### config.mk
export PLATFORM = ihp-sg13g2
export DESIGN_NAME = mac_seq_ctrl
export DESIGN_NICKNAME = d
export VERILOG_FILES = /design/src/rtl/mac_pkg.sv /design/src/rtl/mac_requant.sv /design/src/rtl/mac_seq_ctrl.sv
export SDC_FILE = /design/constraint.sdc
export NUM_CORES = 1
export LEC_CHECK = 0
export ABC_AREA = 1
export BUFFER_PORTS_ARGS = -buffer_cell sg13g2_buf_2
export CORE_MARGIN = 20
export CORE_UTILIZATION = 39
export DETAILED_ROUTE_END_ITERATION = 10
export RECOVER_POWER = 25
export SETUP_SLACK_MARGIN = 0.4
export SLEW_MARGIN = 10
export SYNTH_ARGS = -nofsm -noshare
export SYNTH_HDL_FRONTEND = slang
export SYNTH_SLANG_ARGS = --single-unit
### constraint.sdc
create_clock -name clk -period 6.5 [get_ports clk]
set_input_delay 0.325 -clock clk [delete_from_list [all_inputs] [get_ports clk]]
set_output_delay 0.325 -clock clk [all_outputs]
set_load 0.01 [all_outputs]
### src/rtl/mac_pkg.sv
// Shared types and constants for the INT8 dot-product sequencer.
package mac_pkg;

    typedef enum logic [2:0] {
        IDLE  = 3'd0,
        FETCH = 3'd1,
        RUN   = 3'd2,
        DRAIN = 3'd3,
        HOLD  = 3'd4
    } state_t;

    localparam int DRAIN_CYCLES   = 2;
    localparam int MAC_PIPE_DEPTH = 2;
    localparam int INT8_MIN       = -128;
    localparam int INT8_MAX       = 127;

endpackage

### src/rtl/mac_requant.sv
// Combinational requantizer: arithmetic shift with round-half-up, optional ReLU,
// then saturation to a signed DATA_WIDTH value.
module mac_requant
    import mac_pkg::*;
#(
    parameter int DATA_WIDTH = 8,
    parameter int ACC_WIDTH  = 32
) (
    input  logic signed [ACC_WIDTH-1:0]  acc,
    input  logic        [4:0]            shift,
    input  logic                         relu,
    output logic signed [DATA_WIDTH-1:0] q
);

    localparam logic signed [ACC_WIDTH:0] Q_MAX = (ACC_WIDTH+1)'(2**(DATA_WIDTH-1) - 1);
    localparam logic signed [ACC_WIDTH:0] Q_MIN = (ACC_WIDTH+1)'(-(2**(DATA_WIDTH-1)));

    // One extra bit of headroom so the round increment cannot wrap.
    function automatic logic signed [DATA_WIDTH-1:0] requant(
        input logic signed [ACC_WIDTH-1:0] a,
        input logic        [4:0]           sh,
        input logic                        rl
    );
        logic signed [ACC_WIDTH:0] ext;
        logic signed [ACC_WIDTH:0] y;
        logic                      rnd;
        ext = (ACC_WIDTH+1)'(a);
        y   = ext >>> sh;
        rnd = (sh != 5'd0) ? a[sh - 5'd1] : 1'b0;
        y   = y + {{ACC_WIDTH{1'b0}}, rnd};
        if (rl && (y < 0))
            y = '0;
        if (y > Q_MAX)
            y = Q_MAX;
        else if (y < Q_MIN)
            y = Q_MIN;
        return DATA_WIDTH'(y);
    endfunction

    assign q = requant(acc, shift, relu);

endmodule

### src/rtl/mac_seq_ctrl.sv
// Dot-product sequencer: streams operand pairs from two SRAMs into a 2-stage MAC,
// drains it, captures the sum and hands back raw and requantized results.
module mac_seq_ctrl
    import mac_pkg::*;
#(
    parameter int DATA_WIDTH = 8,
    parameter int ACC_WIDTH  = 32,
    parameter int ADDR_WIDTH = 10,
    parameter int LEN_WIDTH  = 11
) (
    input  logic                         clk,
    input  logic                         rst,
    input  logic                         cmd_valid,
    output logic                         cmd_ready,
    input  logic        [ADDR_WIDTH-1:0] cmd_act_base,
    input  logic        [ADDR_WIDTH-1:0] cmd_wgt_base,
    input  logic        [LEN_WIDTH-1:0]  cmd_len,
    input  logic        [4:0]            cmd_shift,
    input  logic                         cmd_relu,
    output logic                         act_rd_en,
    output logic        [ADDR_WIDTH-1:0] act_rd_addr,
    input  logic signed [DATA_WIDTH-1:0] act_rd_data,
    output logic                         wgt_rd_en,
    output logic        [ADDR_WIDTH-1:0] wgt_rd_addr,
    input  logic signed [DATA_WIDTH-1:0] wgt_rd_data,
    output logic signed [DATA_WIDTH-1:0] mac_a,
    output logic signed [DATA_WIDTH-1:0] mac_b,
    output logic                         mac_enable,
    output logic                         mac_accumulate,
    input  logic signed [ACC_WIDTH-1:0]  mac_result,
    input  logic                         mac_valid,
    output logic                         res_valid,
    input  logic                         res_ready,
    output logic signed [ACC_WIDTH-1:0]  res_acc,
    output logic signed [DATA_WIDTH-1:0] res_q,
    output logic                         busy
);

    state_t                  state, state_nxt;
    logic [ADDR_WIDTH-1:0]   act_base_r, wgt_base_r;
    logic [LEN_WIDTH-1:0]    len_r, elem_cnt, next_idx;
    logic [4:0]              shift_r;
    logic                    relu_r;
    logic [1:0]              en_seen;
    logic                    res_valid_r;
    logic signed [ACC_WIDTH-1:0] res_acc_r;
    logic                    cmd_fire, run_last, drain_last;
    logic                    unused_mac_valid;

    assign unused_mac_valid = mac_valid;
    assign cmd_fire   = cmd_valid && (state == IDLE);
    assign next_idx   = elem_cnt + LEN_WIDTH'(1);
    assign run_last   = (elem_cnt == len_r - LEN_WIDTH'(1));
    assign drain_last = (elem_cnt == LEN_WIDTH'(DRAIN_CYCLES - 1));

    always_ff @(posedge clk or posedge rst) begin
        if (rst)
            state <= IDLE;
        else
            state <= state_nxt;
    end

    always_comb begin
        state_nxt      = state;
        cmd_ready      = 1'b0;
        busy           = 1'b1;
        act_rd_en      = 1'b0;
        wgt_rd_en      = 1'b0;
        act_rd_addr    = '0;
        wgt_rd_addr    = '0;
        mac_a          = '0;
        mac_b          = '0;
        mac_enable     = 1'b0;
        case (state)
            IDLE: begin
                cmd_ready = 1'b1;
                busy      = 1'b0;
                if (cmd_valid)
                    state_nxt = (cmd_len == '0) ? HOLD : FETCH;
            end
            FETCH: begin
                act_rd_en   = 1'b1;
                wgt_rd_en   = 1'b1;
                act_rd_addr = act_base_r;
                wgt_rd_addr = wgt_base_r;
                state_nxt   = RUN;
            end
            RUN: begin
                mac_enable = 1'b1;
                mac_a      = act_rd_data;
                mac_b      = wgt_rd_data;
                // Prefetch element i+1 so its data lands in the next RUN cycle.
                if (next_idx < len_r) begin
                    act_rd_en   = 1'b1;
                    wgt_rd_en   = 1'b1;
                    act_rd_addr = act_base_r + next_idx[ADDR_WIDTH-1:0];
                    wgt_rd_addr = wgt_base_r + next_idx[ADDR_WIDTH-1:0];
                end
                if (run_last)
                    state_nxt = DRAIN;
            end
            DRAIN: begin
                mac_enable = 1'b1;
                if (drain_last)
                    state_nxt = HOLD;
            end
            HOLD: begin
                if (res_valid_r && res_ready)
                    state_nxt = IDLE;
            end
            default: state_nxt = IDLE;
        endcase
        // The first product must load, not add to whatever the MAC held before.
        mac_accumulate = mac_enable && (en_seen == 2'(MAC_PIPE_DEPTH));
    end

    always_ff @(posedge clk or posedge rst) begin
        if (rst) begin
            act_base_r  <= '0;
            wgt_base_r  <= '0;
            len_r       <= '0;
            shift_r     <= '0;
            relu_r      <= 1'b0;
            elem_cnt    <= '0;
            en_seen     <= '0;
            res_valid_r <= 1'b0;
            res_acc_r   <= '0;
        end else begin
            if (cmd_fire) begin
                act_base_r <= cmd_act_base;
                wgt_base_r <= cmd_wgt_base;
                len_r      <= cmd_len;
                shift_r    <= cmd_shift;
                relu_r     <= cmd_relu;
                elem_cnt   <= '0;
                en_seen    <= '0;
            end else begin
                if (state == RUN)
                    elem_cnt <= run_last ? '0 : next_idx;
                else if (state == DRAIN)
                    elem_cnt <= next_idx;
                if (mac_enable && (en_seen != 2'(MAC_PIPE_DEPTH)))
                    en_seen <= en_seen + 2'd1;
            end
            // Result capture: sum sampled on first HOLD cycle, valid raised the next.
            if (state == HOLD) begin
                if (!res_valid_r) begin
                    res_acc_r   <= (len_r == '0) ? '0 : mac_result;
                    res_valid_r <= 1'b1;
                end else if (res_ready) begin
                    res_valid_r <= 1'b0;
                end
            end
        end
    end

    assign res_valid = res_valid_r;
    assign res_acc   = res_acc_r;

    mac_requant #(
        .DATA_WIDTH (DATA_WIDTH),
        .ACC_WIDTH  (ACC_WIDTH)
    ) u_requant (
        .acc   (res_acc_r),
        .shift (shift_r),
        .relu  (relu_r),
        .q     (res_q)
    );

endmodule

# Word-level counts from Yosys, hierarchy flattened
# Cells that the tools add are included.
# totals
ff_bits,86
in_bits,90
wordCells,82
# classes
add_sub_neg,7
n_lt_le_gt_ge,5
eq_ne,12
shifts,1
n_mux,32
n_bitwise,1
n_reduce_logical,14
# op_table
op,n
11-bit two-way mux,4
10-bit one-hot mux with 2 select lines,2
33-bit by 1-bit adder with 33-bit output,1
"33-bit by 8-bit > comparator with 1-bit output, second input constant",1
"33-bit by 1-bit less-than comparator with 1-bit output, second input constant",1
"33-bit by 8-bit less-than comparator with 1-bit output, second input constant",1
33-bit two-way mux,1
32-bit by 5-bit >>> shifter with 33-bit output,1
32-bit two-way mux,1
8-bit two-way mux,4
11-bit zero test,2
10-bit adder,2
10-bit two-way mux,2
3-bit two-way mux,5
3-bit one-hot mux with 5 select lines,1
"11-bit by 1-bit adder with 11-bit output, second input constant",1
"11-bit by 1-bit == test with 1-bit output, second input constant",1
11-bit == test,1
11-bit less-than comparator,1
"11-bit by 1-bit subtractor with 11-bit output, second input constant",1
"2-bit inequality test, second input constant",5
1-bit two-way mux,8
"3-bit by 2-bit == test with 1-bit output, second input constant",2
"5-bit by 6-bit less-than comparator with 1-bit output, second input constant",1
17 further kinds,22

# Longest topological paths before layout
# Gate-level depths: netlist of the first run.
# depth
word_depth,11
depth_mapped,31

# By module
# Synthesis of the first run repeated with hierarchy kept, for this count alone.
# hier_totals
hier_cells,1258
hier_area_um2,14484.1
# by_module_without_submodules
mod,n_inst,cells_per_inst,area_each_um2,seq_area_each_um2
mac_seq_ctrl,1,677,9364.0,4213.0
mac_requant,1,581,5120.1,0.0

# Least setup slack after synthesis of the first run
# No wires, ideal clock.
# synth_timing
path_type,reg-to-output
start,register shift_r[0]
end,output res_q[0]
t_arrival_ns,2.475
required_ns,6.175
setup_slack_ns,3.700
stages_incl_launch_ff,24
path_buffers,5
path_cell_list,dfrbpq_1 -> buf_16 -> buf_16 -> buf_8 -> nand2_1 -> nand3_1 -> nand3_1 -> nand3_1 -> nand3_1 -> nand2_2 -> nand3_1 -> buf_4 -> nor3_2 -> nand4_1 -> nor3_2 -> nand4_1 -> buf_4 -> nor3_2 -> nand4_1 -> o21ai_1 -> nor2_1 -> nand2_2 -> nand2_1 -> nand2_1
# synth_via
elab_chain_cells,11
elab_cells_between_ends,14
cone_classes,add/sub (2); order compare (3); shift (1); mux (6); reduce/logical (2)
# synth_lines
element,line,source
"start, declared",mac_seq_ctrl.sv:42,logic [4:0] shift_r;
"start signal, assigned",mac_seq_ctrl.sv:133,shift_r <= cmd_shift;
5-bit by 1-bit subtractor with 5-bit output,mac_requant.sv:29,rnd = (sh != 5'd0) ? a[sh - 5'd1] : 1'b0;
1-bit binary-select mux with 5-bit select,mac_requant.sv:29,
1-bit two-way mux (not written as such),mac_requant.sv:29,
1-bit two-way mux,mac_requant.sv:29,
33-bit by 1-bit adder with 33-bit output (*),mac_requant.sv:30,"y = y + {{ACC_WIDTH{1'b0}}, rnd};"
33-bit by 1-bit less-than comparator with 1-bit output,mac_requant.sv:31,if (rl && (y < 0))
1-bit logical AND,mac_requant.sv:31,
33-bit two-way mux (*),mac_requant.sv:31,
33-bit by 8-bit less-than comparator with 1-bit output,mac_requant.sv:35,else if (y < Q_MIN)
8-bit two-way mux,mac_requant.sv:35,
8-bit two-way mux (*),mac_requant.sv:33,if (y > Q_MAX)
"end, declared",mac_seq_ctrl.sv:35,"output logic signed [DATA_WIDTH-1:0] res_q,"
# Mark *: on every way between the ends. The rest lies on a longest branch, timed or not. The select of a mux whose other input is x is not followed.

# Worst setup path in the final report of the first run
# layout_timing
start,register shift_r[1]
end,output res_q[1]
# The elaborated chain is that of the path after synthesis.

==> flow_summary.ini, run 1 <==
[die]
rows = 49
fp.dieW_um = 231
die_y_um = 231
core_um2 = 35400
initial_core_util_pct = 40.3
io-pin-count = 173
die_outline_area_um2 = 53500
tapcell.inserted = 0

[flow_run]
max-cap-violations = 0

[critical_path]
criticalPathCategory = reg2out
crit_fanout = 8
crit_path_start_kind = register
worstPathArrival_ns = 3.88
crit_path_end_kind = primary output
worst_ep_required_time_ns = 6.17

[drt]
route.final.wire_length_um = 35300
vias_per_cell = 5.78
drtIter0Drc = 449
route.detailed.drc = 0
post_route_antenna_net_violation_count = 0
first_pass_iters = 5
avgRoutedWirePerCell_um = 23.7
routed-via-count = 8620

[clock_network]
worstSkewPairLatency_ns = 0.30
clk_path_buf_depth = 2
ctsResizeCount = 0
ctsHtreeMaxLevel = 4
tritoncts_num_sinks = 86
tritoncts.num_buffers = 17
cts.reportedPaths.clkPinSlew_ns = 0.03
cts_tree = done
cts-root-buf = sg13g2_buf_8
cts_hold_buffers = 0
cts_post_setup_buffers_inserted = 0

[place]
placed_cell_area_um2 = 15700
hpwl_um = 29800
port_buffers = 171
gpl.final_weighted_congestion = 0.598

[synth]
yosys_top_cell_by_area = sg13g2_dfrbpq_1
yosys_synthesis_warning_count = 1
ys_seq_area_share_pct = 29.5
synthesis.nets = 1356
synth.ff_latch_count = 86
number_of_standard_cells_after_synthesis = 1266
synthDistinctLibCells = 30
synthesis.area_um2 = 14300
netlist.area_leader.share_pct = 29.5
synth.avg_cell_area_um2 = 11.3
cells_taking_the_most_area_after_synthesis = sg13g2_dfrbpq_1, sg13g2_nand2_1, sg13g2_nand3_1, sg13g2_o21ai_1, sg13g2_inv_1

[timing]
timing.clock.skew_ns = 0.0104
worst_slew_margin_rel_pct = 86.6
setup-tns-final_ns = 0
hold_violations = 0
worst-slew-pin-transition_ns = 0.335
setup_repair_after_global_routing_missed_its_margin = false
finalCriticalPeriod_ns = 4.21
report.final.slew_viol_count = 0
maxClockFrequency_mhz = 238
tcrit_tclk_final_pct = 64.7
drv_fanout = 1
report.final.setup_viol = 0

[global_route]
grt.total_usage_pct = 8.71
grt_pass1_wl_um = 55200
grt_overflow = 0
grt_max_degree = 17
number_of_global_route_vias_before_repair = 8399
initial_antenna_violation_count = 0

[power_and_ir_drop]
power.static_leakage_uw = 1.24
power_density_nw_per_um2 = 244
vdd_drop_max_mv = 4.70

[outcome]
outcome = finished, violations left
violations = fanout limit

[layout]
fraction_of_final_layout_cells_sized_beyond_drive_strength_1_pct = 13.9
final_instance_area_um2 = 16500
final_nets = 1573
layout-area-overhead-vs-synth_pct = 15.8
antenna_cells = 0

[hold_path]
hp-class = in2reg
synthesized netlist by cell type:
library cell       n
sg13g2_inv_1     165
sg13g2_inv_4       1
sg13g2_nor3_1     19
sg13g2_a22oi_1     3
sg13g2_nand3b_1    6
sg13g2_dfrbpq_1   86
sg13g2_buf_2       5
sg13g2_and2_1      2
sg13g2_nand3_1   185
sg13g2_buf_16      4
sg13g2_a21oi_1    53
sg13g2_nor3_2      4
sg13g2_buf_1      41
sg13g2_nor2_1     91
sg13g2_nand2_2    10
sg13g2_mux2_1      4
sg13g2_nand4_1     8
sg13g2_o21ai_1   148
sg13g2_a21o_1      8
sg13g2_nor2_2      2
sg13g2_nor4_1      7
sg13g2_inv_2       1
sg13g2_nand2b_1    7
sg13g2_xor2_1      7
sg13g2_buf_8       4
sg13g2_nand2_1   307
sg13g2_nor2b_1    28
sg13g2_buf_4      10
sg13g2_inv_8       1
sg13g2_xnor2_1    49
critical path: stages (launching register included):
cell and delay, ns:
sg13g2_dfrbpq_1 0.27, sg13g2_buf_1 0.22, sg13g2_inv_4 0.08, sg13g2_buf_1 0.11, sg13g2_buf_1 0.17, sg13g2_nand3_1 0.10, sg13g2_nand3_1 0.14, sg13g2_nand3_1 0.09
sg13g2_nand3_1 0.08, sg13g2_nand2_1 0.07, sg13g2_nand3_1 0.21, sg13g2_nor3_2 0.16, sg13g2_nand4_1 0.25, sg13g2_nor3_2 0.24, sg13g2_nand4_1 0.34, sg13g2_nor3_2 0.20
sg13g2_nand4_1 0.18, sg13g2_o21ai_1 0.22, sg13g2_nand2_1 0.26, sg13g2_nand2_1 0.09, sg13g2_buf_2 0.10
power by group:
group	internal [µW]	switching, µW
clock	373	178
sequential	1040	153
combinational	840	1450
total	2250	1780
cells in the final DEF, fill, tap and decap left out, types with 7 or more instances in the layout:
cell and instances:
sg13g2_a21o_1 8, sg13g2_a21oi_1 53, sg13g2_buf_1 91, sg13g2_buf_16 16, sg13g2_buf_2 171, sg13g2_dfrbpq_1 86, sg13g2_inv_1 175, sg13g2_nand2_1 307
sg13g2_nand2_2 10, sg13g2_nand2b_1 7, sg13g2_nand3_1 185, sg13g2_nand4_1 8, sg13g2_nor2_1 91, sg13g2_nor2b_1 28, sg13g2_nor3_1 19, sg13g2_nor4_1 7
sg13g2_o21ai_1 148, sg13g2_xnor2_1 49, sg13g2_xor2_1 7
registers in the layout (all words and copies together) (netlist names):
name and flops:
act_base_r 10, elem_cnt 11, en_seen 2, len_r 11
relu_r 1, res_acc 32, res_valid 1, shift_r 5
state 3, wgt_base_r 10
routing by layer:
metal	routed length [µm]	track usage [%]	up-vias
Metal2	18400	21.5	3861
Metal5	0	0	-
Metal3	15800	13.9	166
Metal1	-	-	4593
Metal4	1100	0.292	0
cell type report:
type	count	area, µm²
Inverter	168	934
Multi-Input combinational cell	948	8350
Sequential cell	86	4210
Fill cell	2252	18900
Clock buffer	17	749
Clock inverter	10	54.4
Timing Repair Buffer	262	2210
worst paths after layout:
path	from	end	slack, ns	depth (start not counted)
min in group asynchronous	rst	res_acc[31]$_DFFE_PP0P_	0.32	2
worst max register to register	len_r[1]$_DFFE_PP0P_	res_acc[13]$_DFFE_PP0P_	4.12	15
worst min-delay path	cmd_wgt_base[4]	wgt_base_r[4]$_DFFE_PP0P_	0.18	3
worst max-delay path	shift_r[1]$_DFFE_PP0P_	res_q[1]	2.29	20
worst min register to register	en_seen[0]$_DFFE_PP0P_	en_seen[0]$_DFFE_PP0P_	0.30	2
max in group asynchronous	rst	len_r[2]$_DFFE_PP0P_	5.43	5
per-stage QoR:
| step | worst slack, ns | std cells | hold slack, ns | utilization, % | total power (µW) |
|---|---|---|---|---|---|
| 5_1_grt | 1.85 | 1491 | 0.145 | 46.7 | 4370 |
| 3_3_place_gp | 2.75 | 1464 | 0.286 | 44.4 | 3440 |
| 4_1_cts | 2.33 | 1491 | 0.159 | 46.7 | 4040 |
| 6_report | 2.29 | 1491 | 0.183 | 46.7 | 4030 |
| 2_1_floorplan | 3.70 | 1266 | 0.275 | - | 2840 |
| 3_5_place_dp | 2.66 | 1464 | 0.293 | 44.4 | 3470 |
cell families (layout without fill, tap and decap cells):
group / Yosys count / after routing / share of synthesized area [%]
DFF: 86 / 86 / 29.5
buffers and inverters: 232 / 457 / 11.9
muxes: 4 / 4 / 0.509
AOI/OAI and AO/OA: 212 / 212 / 13.7
xor gates and xnor gates: 56 / 56 / 5.70
and+or+nand+nor: 676 / 676 / 38.6
Note: power is estimated with default switching activity, not from simulation.
==> inputs of run 2 (changes only) <==
==> constraint.sdc (replaced) <==
create_clock -name clk -period 4.4 [get_ports clk]
set_input_delay 0.22 -clock clk [delete_from_list [all_inputs] [get_ports clk]]
set_output_delay 0.22 -clock clk [all_outputs]
set_load 0.01 [all_outputs]
==> run 2 against run 1 <==
Against the previous run:
- the run still ends with fanout limit unresolved
- sequential cell count unchanged
- critical path type unchanged
- first-iteration DRC count increased by 2.0%
- sequential share of layout area is 0.19 points lower
- final area rose by 0.75%
- die area unchanged
- via count up 0.64%
- clock skew down 0.0046 ns
- clock-buffer cell count unchanged
- global-route usage is 0.21 points higher
- worst hold slack worse by 0.10 ns
- utilization is 0.35 points higher
- combinational power up 49%
==> flow_summary.ini, run 2 (synthesized netlist as in run 1, its figures left out) <==
[outcome]
outcome = finished, violations left
violations = fanout limit

[layout]
layout-area-overhead-vs-synth_pct = 16.6
fraction_of_final_layout_cells_sized_beyond_drive_strength_1_pct = 13.5
final_nets = 1587
final_cell_mix = sg13g2_nand2_1, sg13g2_nand3_1, sg13g2_inv_1
largest_reg_flops = 32
layout_commonest_cell = sg13g2_nand2_1
instances_no_fill = 1505
antenna_cells = 0

[critical_path]
timing.reg2reg.setup_slack_ns = 2.01
worst_ep_required_time_ns = 4.18
critical-path-max-stage-delay_ns = 0.24
critical-path-slowest-cell = sg13g2_dfrbpq_1
reg2regPathDepth = 17
ff_to_ff_end = elem_cnt[7]$_DFFE_PP0P_
crit_path_frequent_cell = sg13g2_nand3_1
crit_path_end_kind = primary output
worst_r2r_startpoint = len_r[1]$_DFFE_PP0P_
criticalPathCategory = reg2out
worstPathArrival_ns = 3.47
crit_path_start_kind = register
crit_fanout = 8

[drt]
vias_per_cell = 5.76
routed-via-count = 8675
uppermost_signal_routing_layer_after_detailed_routing = Metal5
first_pass_iters = 4
routed_length_on_metal4_um = 1290
routedLengthmetal2_um = 19400
drtIter0Drc = 458
route.final.wire_length_um = 36400
post_route_antenna_net_violation_count = 0
route.detailed.drc = 0
routed-wl-metal3_um = 15700
avgRoutedWirePerCell_um = 24.2

[timing]
setup_repair_after_global_routing_missed_its_margin = false
drv_fanout = 1
setup-tns-final_ns = 0
tcrit_tclk_final_pct = 83.8
worst-slew-pin-transition_ns = 0.286
hold_violations = 0
worst_slew_margin_rel_pct = 88.6
timing.clock.skew_ns = 0.00579
report.final.setup_viol = 0
report.final.slew_viol_count = 0
maxClockFrequency_mhz = 271
finalCriticalPeriod_ns = 3.69

[power_and_ir_drop]
internal_power_uw = 3330
vdd_drop_max_mv = 9.49
power_density_nw_per_um2 = 361
power.static_leakage_uw = 1.23
total_switching_power_uw = 2670
switching_share_pct = 44.5
total_power_uw = 6000
part_of_the_total_power_dissipated_in_the_clock_network_pct = 13.8
comb_power_share_pct = 56.9
power.sequential.fraction_pct = 29.3

[die]
die_y_um = 231
rows = 49
io-pin-count = 173
tapcell.inserted = 0
die_outline_area_um2 = 53500
core_um2 = 35400
initial_core_util_pct = 40.3
fp.dieW_um = 231

[clock_network]
tritoncts_num_sinks = 86
cts-root-buf = sg13g2_buf_8
worstSkewPairLatency_ns = 0.30
ctsHtreeMaxLevel = 4
cts_tree = done
cts.reportedPaths.clkPinSlew_ns = 0.03
tritoncts.num_buffers = 17
clk_path_buf_depth = 2
cts_hold_buffers = 0

[place]
port_buffers = 171
post-place-cells = 1464
hpwl_um = 30100
gpl.final_weighted_congestion = 0.605

[global_route]
number_of_global_route_vias_before_repair = 8537
grt.total_usage_pct = 8.92
grt_pass1_wl_um = 56300
grt_max_degree = 17
initial_antenna_violation_count = 0
grt_overflow = 0

[hold_path]
hp-class = in2reg
hp-start = cmd_wgt_base[6]
hold_path_depth = 3
holdPathEnd = wgt_base_r[6]$_DFFE_PP0P_

[flow_run]
max-cap-violations = 0
[run 2: metal layers]
| layer | track usage, % | up-vias |
|---|---|---|
| Metal4 | 0.422 | 2 |
| Metal2 | 22.5 | 3839 |
| Metal1 | - | 4614 |
| Metal3 | 13.8 | 220 |
| Metal5 | 0 | - |
[run 2: timing repair]
| action | in CTS | in global routing |
|---|---|---|
| endpoints found under the setup margin | 7 | 8 |
| setup buffers | 3 | 11 |
| pin swaps | 3 | 7 |
| endpoints found under the hold margin | 0 | 0 |
| gates resized for setup | 1 | 9 |
[run 2: power groups by stage]
stage	Combinational (µW)	Clock (µW)	Sequential (µW)
floorplan	2500	0	1700
global placement	3320	0	1770
detailed placement	3370	0	1770
CTS	3390	838	1770
global route	3840	869	1800
finish	3420	826	1760
[run 2: worst max-delay path by stage]
stage	startpoint	end	slack [ns]
2_1_floorplan	shift_r[0]$_DFFE_PP0P_	res_q[0]	1.71
3_3_place_gp	shift_r[0]$_DFFE_PP0P_	res_q[0]	0.69
3_5_place_dp	shift_r[0]$_DFFE_PP0P_	res_q[3]	0.55
4_1_cts	shift_r[0]$_DFFE_PP0P_	res_q[6]	0.45
5_1_grt	shift_r[0]$_DFFE_PP0P_	res_q[1]	0.38
6_report	shift_r[0]$_DFFE_PP0P_	res_q[3]	0.71
[run 2: layout make-up]
cell class                      instances  area [µm²]
Clock inverter                         10        54.4
Fill cell                            2303       18700
Inverter                              168         934
Multi-Input combinational cell        948        8390
Timing Repair Buffer                  276        2300
Clock buffer                           17         749
Sequential cell                        86        4210
[run 2: critical path: cells and delay by family (launching register included)]
kind	cells	cell delay (ns)
buffers and inverters	6	0.73
DFF	1	0.24
and+or+nand+nor	17	1.85
xor gates and xnor gates	2	0.34
[run 2: per-stage QoR]
stage	hold WS, ns	setup WS (ns)	utilization, %	instance area (µm²)
floorplan	0.275	1.71	-	14300
global placement	0.292	0.691	44.4	15700
detailed placement	0.293	0.554	44.4	15700
CTS	0.0545	0.452	46.8	16600
global route	0.0566	0.382	47.0	16600
finish	0.0809	0.711	47.0	16600
==> inputs of run 3 (changes only) <==
==> constraint.sdc (replaced) <==
create_clock -name clk -period 3.1 [get_ports clk]
set_input_delay 0.155 -clock clk [delete_from_list [all_inputs] [get_ports clk]]
set_output_delay 0.155 -clock clk [all_outputs]
set_load 0.01 [all_outputs]
==> run 3 against run 2 <==
Against the previous run:
- first-iteration DRC count grew 33%
- critical endpoint is now res_q[1]
- combinational power grew 65%
- largest cell class unchanged
- sequential cell count is the same
- critical path depth grew 15
- setup slack lost 1.0 ns
- sequential power grew 43%
- the run ends with fanout limit, setup timing unresolved
- highest routed layer unchanged
- clock skew is essentially flat
- sequential share of layout area shrank 2.0 points
- register-to-register slack lost 1.2 ns
==> flow_summary.ini, run 3 (synthesized netlist as in run 1, its figures left out) <==
[critical_path]
crit_path_start_kind = register
timing.critical_path.max_delay_family = buffers and inverters
crit_path_end_kind = primary output
reg2regPathDepth = 17
critical-path-slowest-cell = sg13g2_dfrbpq_2
criticalPathCategory = reg2out
worst_ep_required_time_ns = 2.94
timing.critical_path.buf_inv = 26
cp.depth = 40
critical-path-max-stage-delay_ns = 0.23
worstPathArrival_ns = 3.27
crit_fanout = 6
crit_path_frequent_cell = sg13g2_buf_1

[power_and_ir_drop]
power.sequential.fraction_pct = 26.9
total_power_uw = 9340
switching_share_pct = 44.0
power_density_nw_per_um2 = 516
power.static_leakage_uw = 1.17
internal_power_uw = 5230
total_switching_power_uw = 4100
vdd_drop_max_mv = 36.3
comb_power_share_pct = 60.5
part_of_the_total_power_dissipated_in_the_clock_network_pct = 12.6

[timing]
report.final.slew_viol_count = 0
maxClockFrequency_mhz = 292
drv_fanout = 1
setup_repair_after_global_routing_missed_its_margin = true
final_worst_hold_slack_ns = 0.0201
timing.clock.skew_ns = 0.00553
hold_violations = 0
worst_slew_margin_rel_pct = 82.9
finalCriticalPeriod_ns = 3.42
tcrit_tclk_final_pct = 110
worst-slew-pin-transition_ns = 0.430
setup_ws_ns = -0.323
report.final.setup_viol = 7

[global_route]
grt_overflow = 0
grt.total_usage_pct = 9.26
grt_pass1_wl_um = 58000
number_of_global_route_vias_before_repair = 8708
grt_max_degree = 17
initial_antenna_violation_count = 0

[die]
die_outline_area_um2 = 53500
initial_core_util_pct = 40.3
tapcell.inserted = 0
core_um2 = 35400
io-pin-count = 173
rows = 49
fp.dieW_um = 231
die_y_um = 231

[layout]
multiInputGateArea_um2 = 8590
antenna_cells = 0
final_cell_mix = sg13g2_nand2_1, sg13g2_nand3_1, sg13g2_buf_2
fraction_of_final_layout_cells_sized_beyond_drive_strength_1_pct = 18.8
fillerInstances = 2189
layout_commonest_cell = sg13g2_nand2_1
largest_reg_flops = 32
layout-area-overhead-vs-synth_pct = 26.9
final_nets = 1692
sequential_cell_area_um2 = 4220

[clock_network]
tritoncts_num_sinks = 86
tritoncts.num_buffers = 17
cts-root-buf = sg13g2_buf_8
clk_path_buf_depth = 2
cts.reportedPaths.clkPinSlew_ns = 0.03
cts_tree = done
worstSkewPairLatency_ns = 0.30
ctsHtreeMaxLevel = 4

[drt]
route.final.wire_length_um = 38300
first_pass_iters = 5
routed_length_on_metal4_um = 1360
routedLengthmetal2_um = 20800
post_route_antenna_net_violation_count = 0
vias_per_cell = 5.70
avgRoutedWirePerCell_um = 23.8
route.detailed.drc = 0
routed-via-count = 9175
routed-wl-metal3_um = 16100
drtIter0Drc = 608

[hold_path]
hold_path_depth = 3
hp-class = in2reg

[flow_run]
max-cap-violations = 0

[place]
port_buffers = 171
gpl.final_weighted_congestion = 0.600
hpwl_um = 30400

[outcome]
outcome = finished, violations left
violations = fanout limit, setup timing
-- run 3: cell types whose count changed in the layout (fill, tap and decap cells not counted), sizes merged --
cell	before	now
dlygate4sd3	0	24
buf	293	374
-- run 3: repair_timing --
action / CTS / global route
setup buffers: 53 / 19
endpoints found under the setup margin: 30 / 37
gates resized for setup: 64 / 52
pin swaps: 25 / 32
endpoints found under the hold margin: 24 / 0
hold buffers: 24 / 0
-- run 3: routing by layer --
layer	GRT usage (%)	share of wire, %
Metal3	13.9	42
Metal2	24.1	54
Metal4	0.0893	3.6
Metal5	0	0.034
-- run 3: worst paths after layout --
check / from / end / slack [ns]
setup / recovery: shift_r[1]$_DFFE_PP0P_ / res_q[1] / -0.32
hold / removal: cmd_act_base[4] / act_base_r[4]$_DFFE_PP0P_ / 0.02
setup reg to reg: len_r[1]$_DFFE_PP0P_ / elem_cnt[5]$_DFFE_PP0P_ / 0.77
hold reg to reg: en_seen[0]$_DFFE_PP0P_ / en_seen[0]$_DFFE_PP0P_ / 0.30
max in group asynchronous: rst / elem_cnt[0]$_DFFE_PP0P_ / 2.07
min in group asynchronous: rst / res_acc[29]$_DFFE_PP0P_ / 0.18
-- run 3: area by class of cell --
class | count | area share, %
Inverter | 168 | 5.38
Clock buffer | 17 | 4.14
Clock inverter | 10 | 0.301
Timing Repair Buffer | 381 | 19.4
Sequential cell | 86 | 23.3
Multi-Input combinational cell | 948 | 47.5
-- run 3: through the flow --
stage                     TNS, ns  std cells  setup WS, ns  utilization [%]  area [µm²]
after CTS                   -1.09       1591        -0.161             50.2       17800
after global placement          0       1487         0.110             45.0       15900
final                       -1.69       1610        -0.323             51.1       18100
after detailed placement        0       1487        0.0563             45.0       15900
after floorplan                 0       1266         0.470                -       14300
after global routing        -3.72       1610        -0.569             51.1       18100
-- run 3: worst reg2reg max path, delay by kind of cell, from the launching register on --
| kind | cells | stage delay (ns) |
|---|---|---|
| flip-flops | 1 | 0.21 |
| XOR/XNOR | 2 | 0.24 |
| buffers and inverters | 3 | 0.33 |
| AO/OA/AOI/OAI | 1 | 0.05 |
| AND/OR/NAND/NOR | 11 | 1.38 |
-- run 3: power by group through the flow --
stage / clock, µW / combinational, µW / sequential (µW)
floorplan: 0 / 3540 / 2410
global placement: 0 / 4780 / 2510
detailed placement: 0 / 4850 / 2510
CTS: 1190 / 5370 / 2510
global route: 1240 / 6270 / 2560
finish: 1180 / 5650 / 2510
